`src/rtl/adder_share_pkg.sv`:
```
// Shared defaults and width helpers for the adder time-sharing scheduler.
// Tag layout in the top is {vld, id}, with id sized by bits_for(NREQ).
package adder_share_pkg;
    localparam int NREQ_DEF     = 4;
    localparam int WIDTH_DEF    = 8;
    localparam int ADD_LAT_DEF  = 2;
    localparam int OUTS_MAX_DEF = 2;

    // Bits needed to encode values 0..n-1, never less than one.
    function automatic int bits_for(input int n);
        return (n <= 2) ? 1 : $clog2(n);
    endfunction

    localparam int ID_W  = bits_for(NREQ_DEF);
    localparam int CNT_W = bits_for(OUTS_MAX_DEF + 1);
endpackage

```
`src/rtl/rr_arbiter.sv`:
```
// Combinational round-robin arbiter: first asserted request at or after ptr_i,
// wrapping modulo NREQ; one-hot grant plus its encoded index.
module rr_arbiter
    import adder_share_pkg::*;
#(
    parameter int NREQ = NREQ_DEF,
    localparam int IDW = bits_for(NREQ)
) (
    input  logic [NREQ-1:0] req_i,
    input  logic [IDW-1:0]  ptr_i,
    output logic [NREQ-1:0] grant_o,
    output logic [IDW-1:0]  idx_o,
    output logic            any_o
);
    always_comb begin
        int         j;
        logic       found;
        logic [IDW-1:0] jj;
        grant_o = '0;
        idx_o   = '0;
        any_o   = 1'b0;
        found   = 1'b0;
        j       = 0;
        jj      = '0;
        for (int k = 0; k < NREQ; k++) begin
            j = int'(ptr_i) + k;
            if (j >= NREQ) begin
                j = j - NREQ;
            end
            jj = IDW'(j);
            if (!found && req_i[jj]) begin
                grant_o[jj] = 1'b1;
                idx_o       = jj;
                found       = 1'b1;
            end
        end
        any_o = found;
    end
endmodule

```
`src/rtl/adder_share_sched.sv`:
```
// Round-robin scheduler sharing one pipelined adder among NREQ requesters;
// a {vld,id} tag pipe follows each op through the adder to route the result back.
module adder_share_sched
    import adder_share_pkg::*;
#(
    parameter int NREQ     = NREQ_DEF,
    parameter int WIDTH    = WIDTH_DEF,
    parameter int ADD_LAT  = ADD_LAT_DEF,
    parameter int OUTS_MAX = OUTS_MAX_DEF
) (
    input  logic                  enable,
    input  logic                  rst,
    input  logic [NREQ-1:0]       req_valid,
    output logic [NREQ-1:0]       req_ready,
    input  logic [NREQ*WIDTH-1:0] req_a,
    input  logic [NREQ*WIDTH-1:0] req_b,
    input  logic [NREQ-1:0]       req_cin,
    output logic [WIDTH-1:0]      add_a,
    output logic [WIDTH-1:0]      add_b,
    output logic                  add_cin,
    input  logic [WIDTH-1:0]      add_sum,
    input  logic                  add_cout,
    output logic [NREQ-1:0]       rsp_valid,
    output logic [WIDTH-1:0]      rsp_sum,
    output logic                  rsp_cout,
    output logic                  busy
);
    localparam int TID_W = bits_for(NREQ);
    localparam int TCNT_W = bits_for(OUTS_MAX + 1);

    typedef struct packed {
        logic             vld;
        logic [TID_W-1:0] id;
    } tag_t;

    logic [NREQ-1:0]  eligible;
    logic [NREQ-1:0]  grant;
    logic [TID_W-1:0] gnt_idx;
    logic             gnt_any;
    logic [TID_W-1:0] ptr_q, ptr_d;
    tag_t             tag_q [ADD_LAT+1];
    tag_t             ret_tag;
    logic [NREQ-1:0]  ret_onehot;
    logic [NREQ-1:0]  busy_vec;
    logic [WIDTH-1:0] add_a_q, add_a_d, add_b_q, add_b_d, rsp_sum_q;
    logic             add_cin_q, add_cin_d, rsp_cout_q;
    logic [NREQ-1:0]  rsp_valid_q;

    assign ret_tag = tag_q[ADD_LAT];

    // Per-requester eligibility and outstanding counter; a grant and a return
    // for the same requester in one cycle cancel out.
    for (genvar gi = 0; gi < NREQ; gi++) begin : g_req
        logic [TCNT_W-1:0] cnt_q, cnt_d;

        assign eligible[gi]   = req_valid[gi] && (cnt_q < TCNT_W'(OUTS_MAX));
        assign ret_onehot[gi] = ret_tag.vld && (ret_tag.id == TID_W'(gi));
        assign busy_vec[gi]   = (cnt_q != '0);

        always_comb begin
            cnt_d = cnt_q;
            if (grant[gi] && !ret_onehot[gi]) begin
                cnt_d = cnt_q + TCNT_W'(1);
            end else if (!grant[gi] && ret_onehot[gi]) begin
                cnt_d = cnt_q - TCNT_W'(1);
            end
        end

        always_ff @(posedge enable or negedge rst) begin
            if (!rst) begin
                cnt_q <= '0;
            end else begin
                cnt_q <= cnt_d;
            end
        end
    end

    rr_arbiter #(.NREQ(NREQ)) u_arb (
        .req_i   (eligible),
        .ptr_i   (ptr_q),
        .grant_o (grant),
        .idx_o   (gnt_idx),
        .any_o   (gnt_any)
    );

    always_comb begin
        ptr_d     = ptr_q;
        add_a_d   = '0;
        add_b_d   = '0;
        add_cin_d = 1'b0;
        if (gnt_any) begin
            ptr_d = (gnt_idx == TID_W'(NREQ - 1)) ? '0 : gnt_idx + TID_W'(1);
        end
        for (int i = 0; i < NREQ; i++) begin
            if (grant[i]) begin
                add_a_d   = req_a[i*WIDTH +: WIDTH];
                add_b_d   = req_b[i*WIDTH +: WIDTH];
                add_cin_d = req_cin[i];
            end
        end
    end

    always_ff @(posedge enable or negedge rst) begin
        if (!rst) begin
            ptr_q       <= '0;
            add_a_q     <= '0;
            add_b_q     <= '0;
            add_cin_q   <= 1'b0;
            rsp_valid_q <= '0;
            rsp_sum_q   <= '0;
            rsp_cout_q  <= 1'b0;
            for (int k = 0; k <= ADD_LAT; k++) begin
                tag_q[k] <= '0;
            end
        end else begin
            ptr_q     <= ptr_d;
            add_a_q   <= add_a_d;
            add_b_q   <= add_b_d;
            add_cin_q <= add_cin_d;
            tag_q[0]  <= '{vld: gnt_any, id: gnt_idx};
            for (int k = 1; k <= ADD_LAT; k++) begin
                tag_q[k] <= tag_q[k-1];
            end
            // The last tag stage lines up with the adder output for that op.
            rsp_valid_q <= ret_onehot;
            rsp_sum_q   <= ret_tag.vld ? add_sum : '0;
            rsp_cout_q  <= ret_tag.vld ? add_cout : 1'b0;
        end
    end

    assign req_ready = grant;
    assign add_a     = add_a_q;
    assign add_b     = add_b_q;
    assign add_cin   = add_cin_q;
    assign rsp_valid = rsp_valid_q;
    assign rsp_sum   = rsp_sum_q;
    assign rsp_cout  = rsp_cout_q;
    assign busy      = |busy_vec;
endmodule

```
`config.mk`:
```
export PLATFORM = asap7
export DESIGN_NAME = adder_share_sched
export DESIGN_NICKNAME = d
export VERILOG_FILES = /design/src/rtl/adder_share_pkg.sv /design/src/rtl/rr_arbiter.sv /design/src/rtl/adder_share_sched.sv
export SDC_FILE = /design/constraint.sdc
export NUM_CORES = 1
export LEC_CHECK = 0
export BUFFER_PORTS_ARGS = -buffer_cell BUFx3_ASAP7_75t_R
export CORE_MARGIN = 1
export CORE_UTILIZATION = 45
export CORNER = TC
export DETAILED_ROUTE_END_ITERATION = 10
export GPL_ROUTABILITY_DRIVEN = 1
export GPL_TIMING_DRIVEN = 0
export PLACE_DENSITY_LB_ADDON = 0.08
export SKIP_LAST_GASP = 1
export SLEW_MARGIN = 20
export SYNTH_ARGS = -nofsm -noshare
export SYNTH_HDL_FRONTEND = slang
export SYNTH_SLANG_ARGS = --single-unit
```
`constraint.sdc`:
```
# times in ps, capacitances in fF
create_clock -name enable -period 275 [get_ports enable]
set_input_delay 41.25 -clock enable [delete_from_list [all_inputs] [get_ports enable]]
set_output_delay 41.25 -clock enable [all_outputs]
set_load 0.5 [all_outputs]
```
**After elaboration in Yosys (flattened, before gate mapping)**

Cells that the tools add are included.

- Output and inout bits: 35
- Word-level logic and storage cells: 155
- Input port bits: 83
- Bits in registers: 49

- Bitwise gates (word level): 3
- Muxes and demuxes: 55
- Reduce and logical (&&, ||, !) cells: 44
- Add/sub/neg operators: 16
- $lt $le $gt $ge: 16
- Equal/unequal tests: 4

Operators by type and width:

| operator | count |
|---|---|
| $mux W8 | 9 |
| $mux W2 | 17 |
| $logic_and A1 B1 Y1 | 23 |
| $mux W1 | 17 |
| $mux W4 | 4 |
| $reduce_bool A2 Y1 | 8 |
| $sub A2 B1 Y2 const B | 8 |
| $lt A2 B3 Y1 const B | 4 |
| $or A4 B4 Y4 | 3 |
| $logic_not A1 Y1 | 11 |
| $add A2 B1 Y2 const B | 5 |
| $ge A3 B3 Y1 const B | 3 |
| $bmux W1 S2 | 4 |
| $demux W1 S2 | 4 |
| $ge A2 B1 Y1 const B | 4 |
| $lt A2 B2 Y1 const B | 4 |
| $add A2 B2 Y3 const B | 2 |
| $eq A2 B2 Y1 const B | 3 |
| $reduce_or A4 Y1 | 1 |
| $add A2 B1 Y3 const B | 1 |
| $ge A2 B3 Y1 const B | 1 |
| $eq A2 B1 Y1 const B | 1 |
| $logic_not A2 Y1 | 1 |

**Logic depth before layout (Yosys ltp)**

Gate-level depths: netlist of the first run.

- Depth in word-level cells: 18
- Gate-level depth with buffers: 10
- Depth with buffers taken out: 8

**Cells and area by module**

A second synthesis of the first run with hierarchy kept.

- Cell total of the unflattened synthesis: 242
- Area, all modules: 37.587 µm²

Modules (own cells, without submodules):

| module | area each (µm²) | cells each | seq. area each (µm²) | times used |
|---|---|---|---|---|
| adder_share_sched | 34.350 | 213 | 18.575 | 1 |
| rr_arbiter | 3.237 | 29 | 0.000 | 1 |

**Worst setup path after synthesis of the first run**

No wires, ideal clock.

- Path type: flip-flop to flip-flop
- Start point: reg g_req[0].cnt_q[1]
- End point: reg g_req[3].cnt_q[0]
- Clock period less this slack: 299.8 ps
- Stages on the path, launching flop included: 10
- Path buffers: 1
- Path slack: -24.8 ps
- Setup time: 24.4 ps
- Arrival time: 275.3 ps
- Data required time: 250.6 ps
- Path through: DFFASRHQNx1 > AND4x1 > AO31x2 > AO221x2 > BUFx6f > INVx8 > NAND2x1 > INVx2 > XNOR2x2 > XNOR2x1

- Cells in the longest elaborated chain, start to end: 17
- Elaborated cells on any way between the ends: 31
- Classes of those cells: order compare: 1; mux: 16; bitwise: 3; reduce/logical: 11

Ends and longest elaborated chain:

| item | RTL line | RTL |
|---|---|---|
| start, declared | adder_share_sched.sv:54 | `logic [TCNT_W-1:0] cnt_q, cnt_d;` |
| start signal, assigned | adder_share_sched.sv:73 | `cnt_q <= cnt_d;` |
| $lt A2 B2 Y1 (*) | adder_share_sched.sv:56 | `assign eligible[gi] = req_valid[gi] && (cnt_q < TCNT_W'(OUTS_MAX));` |
| $logic_and A1 B1 Y1 (*) | adder_share_sched.sv:56 |  |
| $bmux W1 S2 | rr_arbiter.sv:31 | `if (!found && req_i[jj]) begin` |
| $mux W1 (implied by the code) | rr_arbiter.sv:31 |  |
| $mux W1 | rr_arbiter.sv:31 |  |
| $logic_not A1 Y1 | rr_arbiter.sv:31 |  |
| $logic_and A1 B1 Y1 | rr_arbiter.sv:31 |  |
| $mux W1 | rr_arbiter.sv:31 |  |
| [... 2 more ...] | n/a |  |
| $mux W1 | rr_arbiter.sv:31 |  |
| $logic_not A1 Y1 | rr_arbiter.sv:31 |  |
| $logic_and A1 B1 Y1 | rr_arbiter.sv:31 |  |
| $mux W4 (*) | rr_arbiter.sv:31 |  |
| net req_ready[3] | adder_share_sched.sv:14 | `output logic [NREQ-1:0] req_ready,` |
| $logic_not A1 Y1 | adder_share_sched.sv:64 | `end else if (!grant[gi] && ret_onehot[gi]) begin` |
| $logic_and A1 B1 Y1 | adder_share_sched.sv:64 |  |
| $reduce_bool A2 Y1 (no source line) | n/a |  |
| end signal, assigned | adder_share_sched.sv:73 |  |
| end, declared | adder_share_sched.sv:54 |  |

Mark *: on every way through the listed nets, which the timed path passes. The rest lies on a longest branch. The select of a mux whose other input is x is not followed.
A chain may end at the register's enable or synchronous reset.

**Worst setup path in the final report of the first run**

- Start point: reg g_req[0].cnt_q[1]
- End point: out req_ready[3]

- Cells in the longest elaborated chain, start to end: 14
- Elaborated cells on any way between the ends: 26
- Classes of those cells: order compare: 1; mux: 15; bitwise: 3; reduce/logical: 7

Ends and longest elaborated chain:

| item | RTL line |
|---|---|
| $lt A2 B2 Y1 (*) | adder_share_sched.sv:56 |
| $logic_and A1 B1 Y1 (*) | adder_share_sched.sv:56 |
| $bmux W1 S2 | rr_arbiter.sv:31 |
| $mux W1 (implied by the code) | rr_arbiter.sv:31 |
| $mux W1 | rr_arbiter.sv:31 |
| $logic_not A1 Y1 | rr_arbiter.sv:31 |
| $logic_and A1 B1 Y1 | rr_arbiter.sv:31 |
| $mux W1 | rr_arbiter.sv:31 |
| $logic_not A1 Y1 | rr_arbiter.sv:31 |
| $logic_and A1 B1 Y1 | rr_arbiter.sv:31 |
| $mux W1 | rr_arbiter.sv:31 |
| $logic_not A1 Y1 | rr_arbiter.sv:31 |
| $logic_and A1 B1 Y1 | rr_arbiter.sv:31 |
| $mux W4 (*) | rr_arbiter.sv:31 |
| end, declared | adder_share_sched.sv:14 |

Every way passes the cells marked *; elsewhere a longest branch is shown, timed or not. The select of a mux whose other input is x is not followed.

==> results_dict.tcl, run 1 <==
set metrics [dict create \
    wl_per_cell_um 1.57 \
    p_int_mw 0.510 \
    cp-startpoint "g_req[0].cnt_q[1]$_DFFE_PN0P_" \
    cp_data_required_time_ps 234 \
    critPathTopFamily "flip-flops" \
    violations "setup timing" \
    finalClockSkew_ps 7.71 \
    drive_above_1_share_pct 57.4 \
    synth_ff_type "DFFASRHQNx1" \
    dr_total_vias 3089 \
    hp-start "req_a[2]" \
    gr-usage-all-layers_pct 8.69 \
    first_iter_violations 69 \
    p_leak_nw 54.5 \
    overflow 0 \
    grt_pass1_wl_mm 1.36 \
    fin_crit_sh_pct 124 \
    cpPeakStageDelay_ps 84 \
    yosysMostFrequentCell "INVx1" \
    critPathCaptureType "primary output" \
    p_sw_share_pct 32.4 \
    dr.pass1.iters 4 \
    start_kind "flop" \
    netlist_area_um2 36.4 \
    worst_slack_ps -65.2 \
    fmax_mhz 2940 \
    clk_pin_slew_worst_paths_ps 43 \
    fin_tns_setup_ps -1272 \
    seq_power_share_pct 36.2 \
    hold_class "in -> reg" \
    die_y_um 11.0 \
    synthCells 240 \
    dieArea_um2 121 \
    synth_top_area_share_pct 51.0 \
    total_power_mw 0.755 \
    place_worst_setup_slack_ps -49.6 \
    crit_buf_inv 4 \
    combPwrFrac_pct 50.2 \
    r2r-start "g_req[0].cnt_q[1]$_DFFE_PN0P_" \
    cp.arrival_ps 299 \
    fill_cells 417 \
    relSlewSlack_pct 43.3 \
    hold_viol 0 \
    numClockSinks 49 \
    multi_input_area_um2 14.1 \
    dp_hpwl_um 605 \
    areaGrowthSynthToFinish_pct 58.9 \
    synth_compound_area_share_pct 20.4 \
    antenna_left 0 \
    finalSetupViolations 30 \
    cp_cell_sequence "AND2x2 > AO21x1 > AO221x2 > BUFx6f > INVx8 > NAND2x2 > INVx2 > BUFx3" \
    ys_ff_latch 49 \
    cts_tree "done" \
    final_max_slew_viol_count 0 \
    core_area_um2 79.9 \
    run_status "complete, but fails checks" \
    grt_pass1_vias 2984 \
    root_buffer "BUFx2" \
    ys_types 32 \
    critPathMaxFanout 5 \
    seq_area_um2 18.6 \
    cts_made_buffers 5 \
    ys_warn_count 1 \
    synthXorXnorAreaFrac_pct 3.57 \
    rsz0062_at_grt "yes" \
    route.detailed.drc 0 \
    power.density_mw_per_mm2 13100 \
    globalplace.congestion 0.521 \
    io_pins 118 \
    synth_adder_area_share_pct 0 \
    yosysTopAreaCell "DFFASRHQNx1" \
    crit_type "reg -> out" \
    fp.dieW_um 11.0 \
    cap_violations 0 \
    postSynthAreaPerCell_um2 0.152 \
    period_minus_slack_ps 340 \
    worst_slew_pin_slew_ps 181 \
    port_buffers 117 \
    yosys.area_share.simple_pct 13.9 \
    vias_per_cell 5.69 \
    cts_htree_levels 2 \
    pwr-share-clk_pct 13.6 \
    totalWireLength_um 853 \
    antenna-diode-count 0 \
    ys_top_cells_by_count "51 x INVx1, 49 x DFFASRHQNx1, 30 x AND2x2" \
    synth_async_sr_flop_share_pct 100 \
    synth.area.top_cells "DFFASRHQNx1 51%, AO222x2 8.2%, AND2x2 7.2%" \
    worst_ir_drop_vdd_mv 3.96 \
    critPathSlowestCell "DFFASRHQNx1" \
    ys_seq_area_share_pct 51.0 \
    finalNetCount 559 \
    synth_comb_area_leader "compound AO/OA/AOI/OAI gates" \
    switchingPower_mw 0.245 \
    clk_latency_ps 58 \
    grt_max_degree 50 \
    rows 33 \
    start_util_pct 45.6 \
    clock_path_buffers 2 \
]
==> registers in the layout, summed over array words and instances (netlist names) <==
| name | count |
|---|---|
| rsp_valid | 4 |
| g_req.cnt_q | 8 |
| ptr_q | 2 |
| add_cin | 1 |
| add_b | 8 |
| rsp_sum | 8 |
| add_a | 8 |
| rsp_cout | 1 |
| tag_q | 6 |
| ret_tag | 3 |
==> metrics by stage <==
stage / cells / hold slack, ps / cell area, µm² / utilization [%]
floorplan: 288 / 20.1 / 38.5 / -
global placement: 471 / 46.8 / 50.7 / 63.5
detailed placement: 471 / 46.9 / 50.7 / 63.5
CTS: 517 / 0.627 / 55.7 / 69.8
global route: 543 / -0.132 / 57.8 / 72.4
finish: 543 / 4.11 / 57.8 / 72.4
==> power groups by stage <==
stage                     registers (mW)  clock network [mW]  logic (mW)
after floorplan                    0.278                   0       0.210
after global placement             0.282                   0       0.309
after detailed placement           0.283                   0       0.311
after CTS                          0.273               0.103       0.367
after global routing               0.276               0.109       0.398
final                              0.273               0.102       0.379
==> repair_timing <==
item,CTS,global route
pin swaps,14,6
setup endpoints to repair,30,32
hold endpoints to repair,10,20
hold buffers,10,21
resized for setup,27,7
setup buffers,28,9
gates cloned,0,0
==> path summary, 6_finish.rpt <==
| check | cells past startpoint | slack, ps | to |
|---|---|---|---|
| max | 8 | -65 | req_ready[3] |
| min | 2 | 4 | add_a[2]$_DFF_PN0_ |
| max reg2reg | 10 | -64 | add_b[2]$_DFF_PN0_ |
| min reg2reg | 1 | 39 | tag_q[4]$_DFF_PN0_ |
| max in group asynchronous | 2 | 212 | add_b[2]$_DFF_PN0_ |
| min in group asynchronous | 2 | 4 | add_b[7]$_DFF_PN0_ |
==> layout by cell type, fill, tap and decap left out, types with 4 or more instances in the layout <==
cell type,n
NAND2x2,5
DFFASRHQNx1,49
INVx1,51
TIEHIx1,49
XNOR2x2,6
BUFx2,40
AND3x1,4
AO221x1,4
OA21x2,5
AO222x2,17
AO21x1,22
AND4x1,5
BUFx6f,17
BUFx3,140
AND2x2,28
==> cells by family after synthesis <==
family | after synthesis
compound gates | 58
xor+xnor | 8
buf+inv | 69
flops | 49
other cells | 1
simple gates | 55
==> area by class of cell <==
type                    instances  area share [%]
repair buffers                182            27.7
tie cells                      49            3.71
well taps                      66            3.33
multi-input cells             121            24.4
inverters                      54            4.31
flip-flops and latches         49            32.1
plain buffers                  14            3.23
clock buffers                   6           0.933
clock inverters                 2           0.277
==> layer usage <==
metal	track usage, %	part of all wire, %	vias to the layer above	wire length (µm)
M3	17.8	50	199	427
M1	-	-	1217	-
M2	17.7	32	1608	276
M5	3.98	6.3	0	54
M6	0	0	0	0
M4	3.14	11	65	94
M7	0	0	-	0
No activity file was read; power rests on OpenSTA's default activity.
==> run 2: changes to the inputs <==
- clock period: 275 -> 300 ps (I/O delays scaled with it)
==> run 2 against run 1 <==
Effect of this change: the flow still finishes with violations (setup timing); via count shrank 5.7%; sequential power shrank 8.4%; clock skew shrank 1.5 ps; critical path depth grew 2; clock power shrank 5%; count of clock-buffer cells in the layout is the same; critical path type is now reg -> reg; largest power group unchanged; highest routed layer unchanged.
==> results_dict.tcl, run 2 (synthesized netlist as in run 1, its figures left out) <==
set metrics [dict create \
    route.detailed.drc 0 \
    cap_violations 0 \
    hold_class "in -> async" \
    critPathSlowestCell "DFFASRHQNx1" \
    grt_pass1_vias 3030 \
    worst_slew_pin_slew_ps 152 \
    finalNetCount 525 \
    die_y_um 11.0 \
    reg2reg_slack_ps -48 \
    totalWireLength_um 848 \
    io_pins 118 \
    clock_path_buffers 2 \
    dr_total_vias 2914 \
    crit_path_frequent_cell "BUFx12f" \
    start_util_pct 45.6 \
    critPathCaptureType "flop" \
    vias_per_cell 5.72 \
    numClockSinks 49 \
    core_area_um2 79.9 \
    cpPeakStageDelay_ps 84 \
    antenna-diode-count 0 \
    total_power_mw 0.671 \
    gr-usage-all-layers_pct 8.75 \
    rsz0062_at_grt "yes" \
    final_cells 509 \
    areaGrowthSynthToFinish_pct 50.4 \
    worst_ir_drop_vdd_mv 3.89 \
    cp_cell_sequence "AND4x1 > AO31x2 > AO221x2 > INVx8 > BUFx3 > BUFx12f > BUFx12f > AND2x2 > AO21x1 > AO222x2" \
    port_buffers 117 \
    fp.dieW_um 11.0 \
    fmax_mhz 2870 \
    overflow 0 \
    run_status "complete, but fails checks" \
    worst_slack_ps -48.4 \
    crit_end "add_b[2]$_DFF_PN0_" \
    clk_latency_ps 58 \
    fin_crit_sh_pct 116 \
    dr.pass1.iters 4 \
    placedCellCount 471 \
    final_max_slew_viol_count 0 \
    globalplace.congestion 0.522 \
    p_leak_nw 49.6 \
    grt_max_degree 50 \
    start_kind "flop" \
    cp_data_required_time_ps 354 \
    violations "setup timing" \
    first_iter_violations 78 \
    cp.arrival_ps 402 \
    power.density_mw_per_mm2 12300 \
    dieArea_um2 121 \
    cts_htree_levels 2 \
    drive_above_1_share_pct 54.0 \
    cp-startpoint "ptr_q[0]$_DFFE_PN0P_" \
    grt_pass1_wl_mm 1.36 \
    reg2reg_to "add_b[2]$_DFF_PN0_" \
    finalClockSkew_ps 6.25 \
    relSlewSlack_pct 52.5 \
    cts_tree "done" \
    hold_viol 0 \
    clk_pin_slew_worst_paths_ps 45 \
    critPathMaxFanout 10 \
    crit_type "reg -> reg" \
    final_cell_mix "134 x BUFx3, 51 x INVx1, 49 x DFFASRHQNx1, 49 x TIEHIx1, 30 x AND2x2" \
    finalSetupViolations 25 \
    rr_worst_depth 10 \
    final_common_cell "BUFx3" \
    rows 33 \
    fin_tns_setup_ps -796 \
    r2r-start "ptr_q[0]$_DFFE_PN0P_" \
    period_minus_slack_ps 348 \
    antenna_left 0 \
    cts_made_buffers 5 \
    dp_hpwl_um 626 \
    root_buffer "BUFx2" \
    wl_per_cell_um 1.67 \
]
==> run 2: changes by cell type in the layout (fill, tap and decap cells not counted), moves of 2 or more <==
cell and delta:
BUFx2 -21, AND2x2 +2, BUFx3 -6, AND2x4 -2, BUFx6f -7
==> run 2: layer usage <==
layer  part of all wire (%)  vias up  GRT usage, %  wire (µm)
M6                        0        0             0          0
M1                        -     1149             -          -
M4                       12       74          3.30        101
M3                       48      191          17.4        403
M5                      8.8        0          4.77         75
M2                       32     1500          17.6        268
M7                        0        -             0          0
==> run 2: what timing repair did <==
action,in CTS,in global routing
cloned,0,0
setup buffers,20,5
hold buffers,9,0
pin swaps,11,3
endpoints found under the hold margin,9,0
setup endpoints to repair,26,27
resized for setup,16,4
==> run 2: cell type report <==
type                            instances  area (µm²)
Buffer                                 12        1.41
Clock buffer                            6       0.569
Clock inverter                          2       0.146
Fill cell                             435        25.1
Inverter                               54        2.49
Multi-Input combinational cell        121        13.9
Sequential cell                        49        18.6
Tap cell                               66        1.92
Tie cell                               49        2.14
Timing Repair Buffer                  150        13.5
==> run 2: worst min-delay path by stage <==
stage,endpoint,start,slack (ps)
after detailed placement,ret_tag[2]$_DFF_PN0_,tag_q[5]$_DFF_PN0_,48
after CTS,add_a[5]$_DFF_PN0_,rst,4
after global placement,ret_tag[2]$_DFF_PN0_,tag_q[5]$_DFF_PN0_,47
after global routing,add_a[5]$_DFF_PN0_,rst,0.8
final,add_a[5]$_DFF_PN0_,rst,3
after floorplan,add_a[0]$_DFF_PN0_,rst,24
==> run 2: stage by stage <==
stage | worst slack (ps) | instance area [µm²] | utilization [%] | hold WS [ps]
floorplan | 0.206 | 38.5 | - | 23.8
global placement | -23.4 | 50.7 | 63.4 | 46.7
detailed placement | -30.2 | 50.7 | 63.4 | 47.6
CTS | -48.2 | 54.4 | 68.1 | 4.43
global route | -58.4 | 54.7 | 68.5 | 0.783
finish | -48.4 | 54.7 | 68.5 | 2.66
==> run 2: power breakdown <==
part | internal, mW | switching (mW)
sequential | 0.223 | 0.0270
combinational | 0.195 | 0.129
clock | 0.0339 | 0.0631
==> run 2: critical path: cells and delay by family, from the launching register on <==
kind                   cells  cell delay [ps]
AO/OA/AOI/OAI              4              125
buffers and inverters      4               70
flip-flops                 1               84
AND/OR/NAND/NOR            2               59
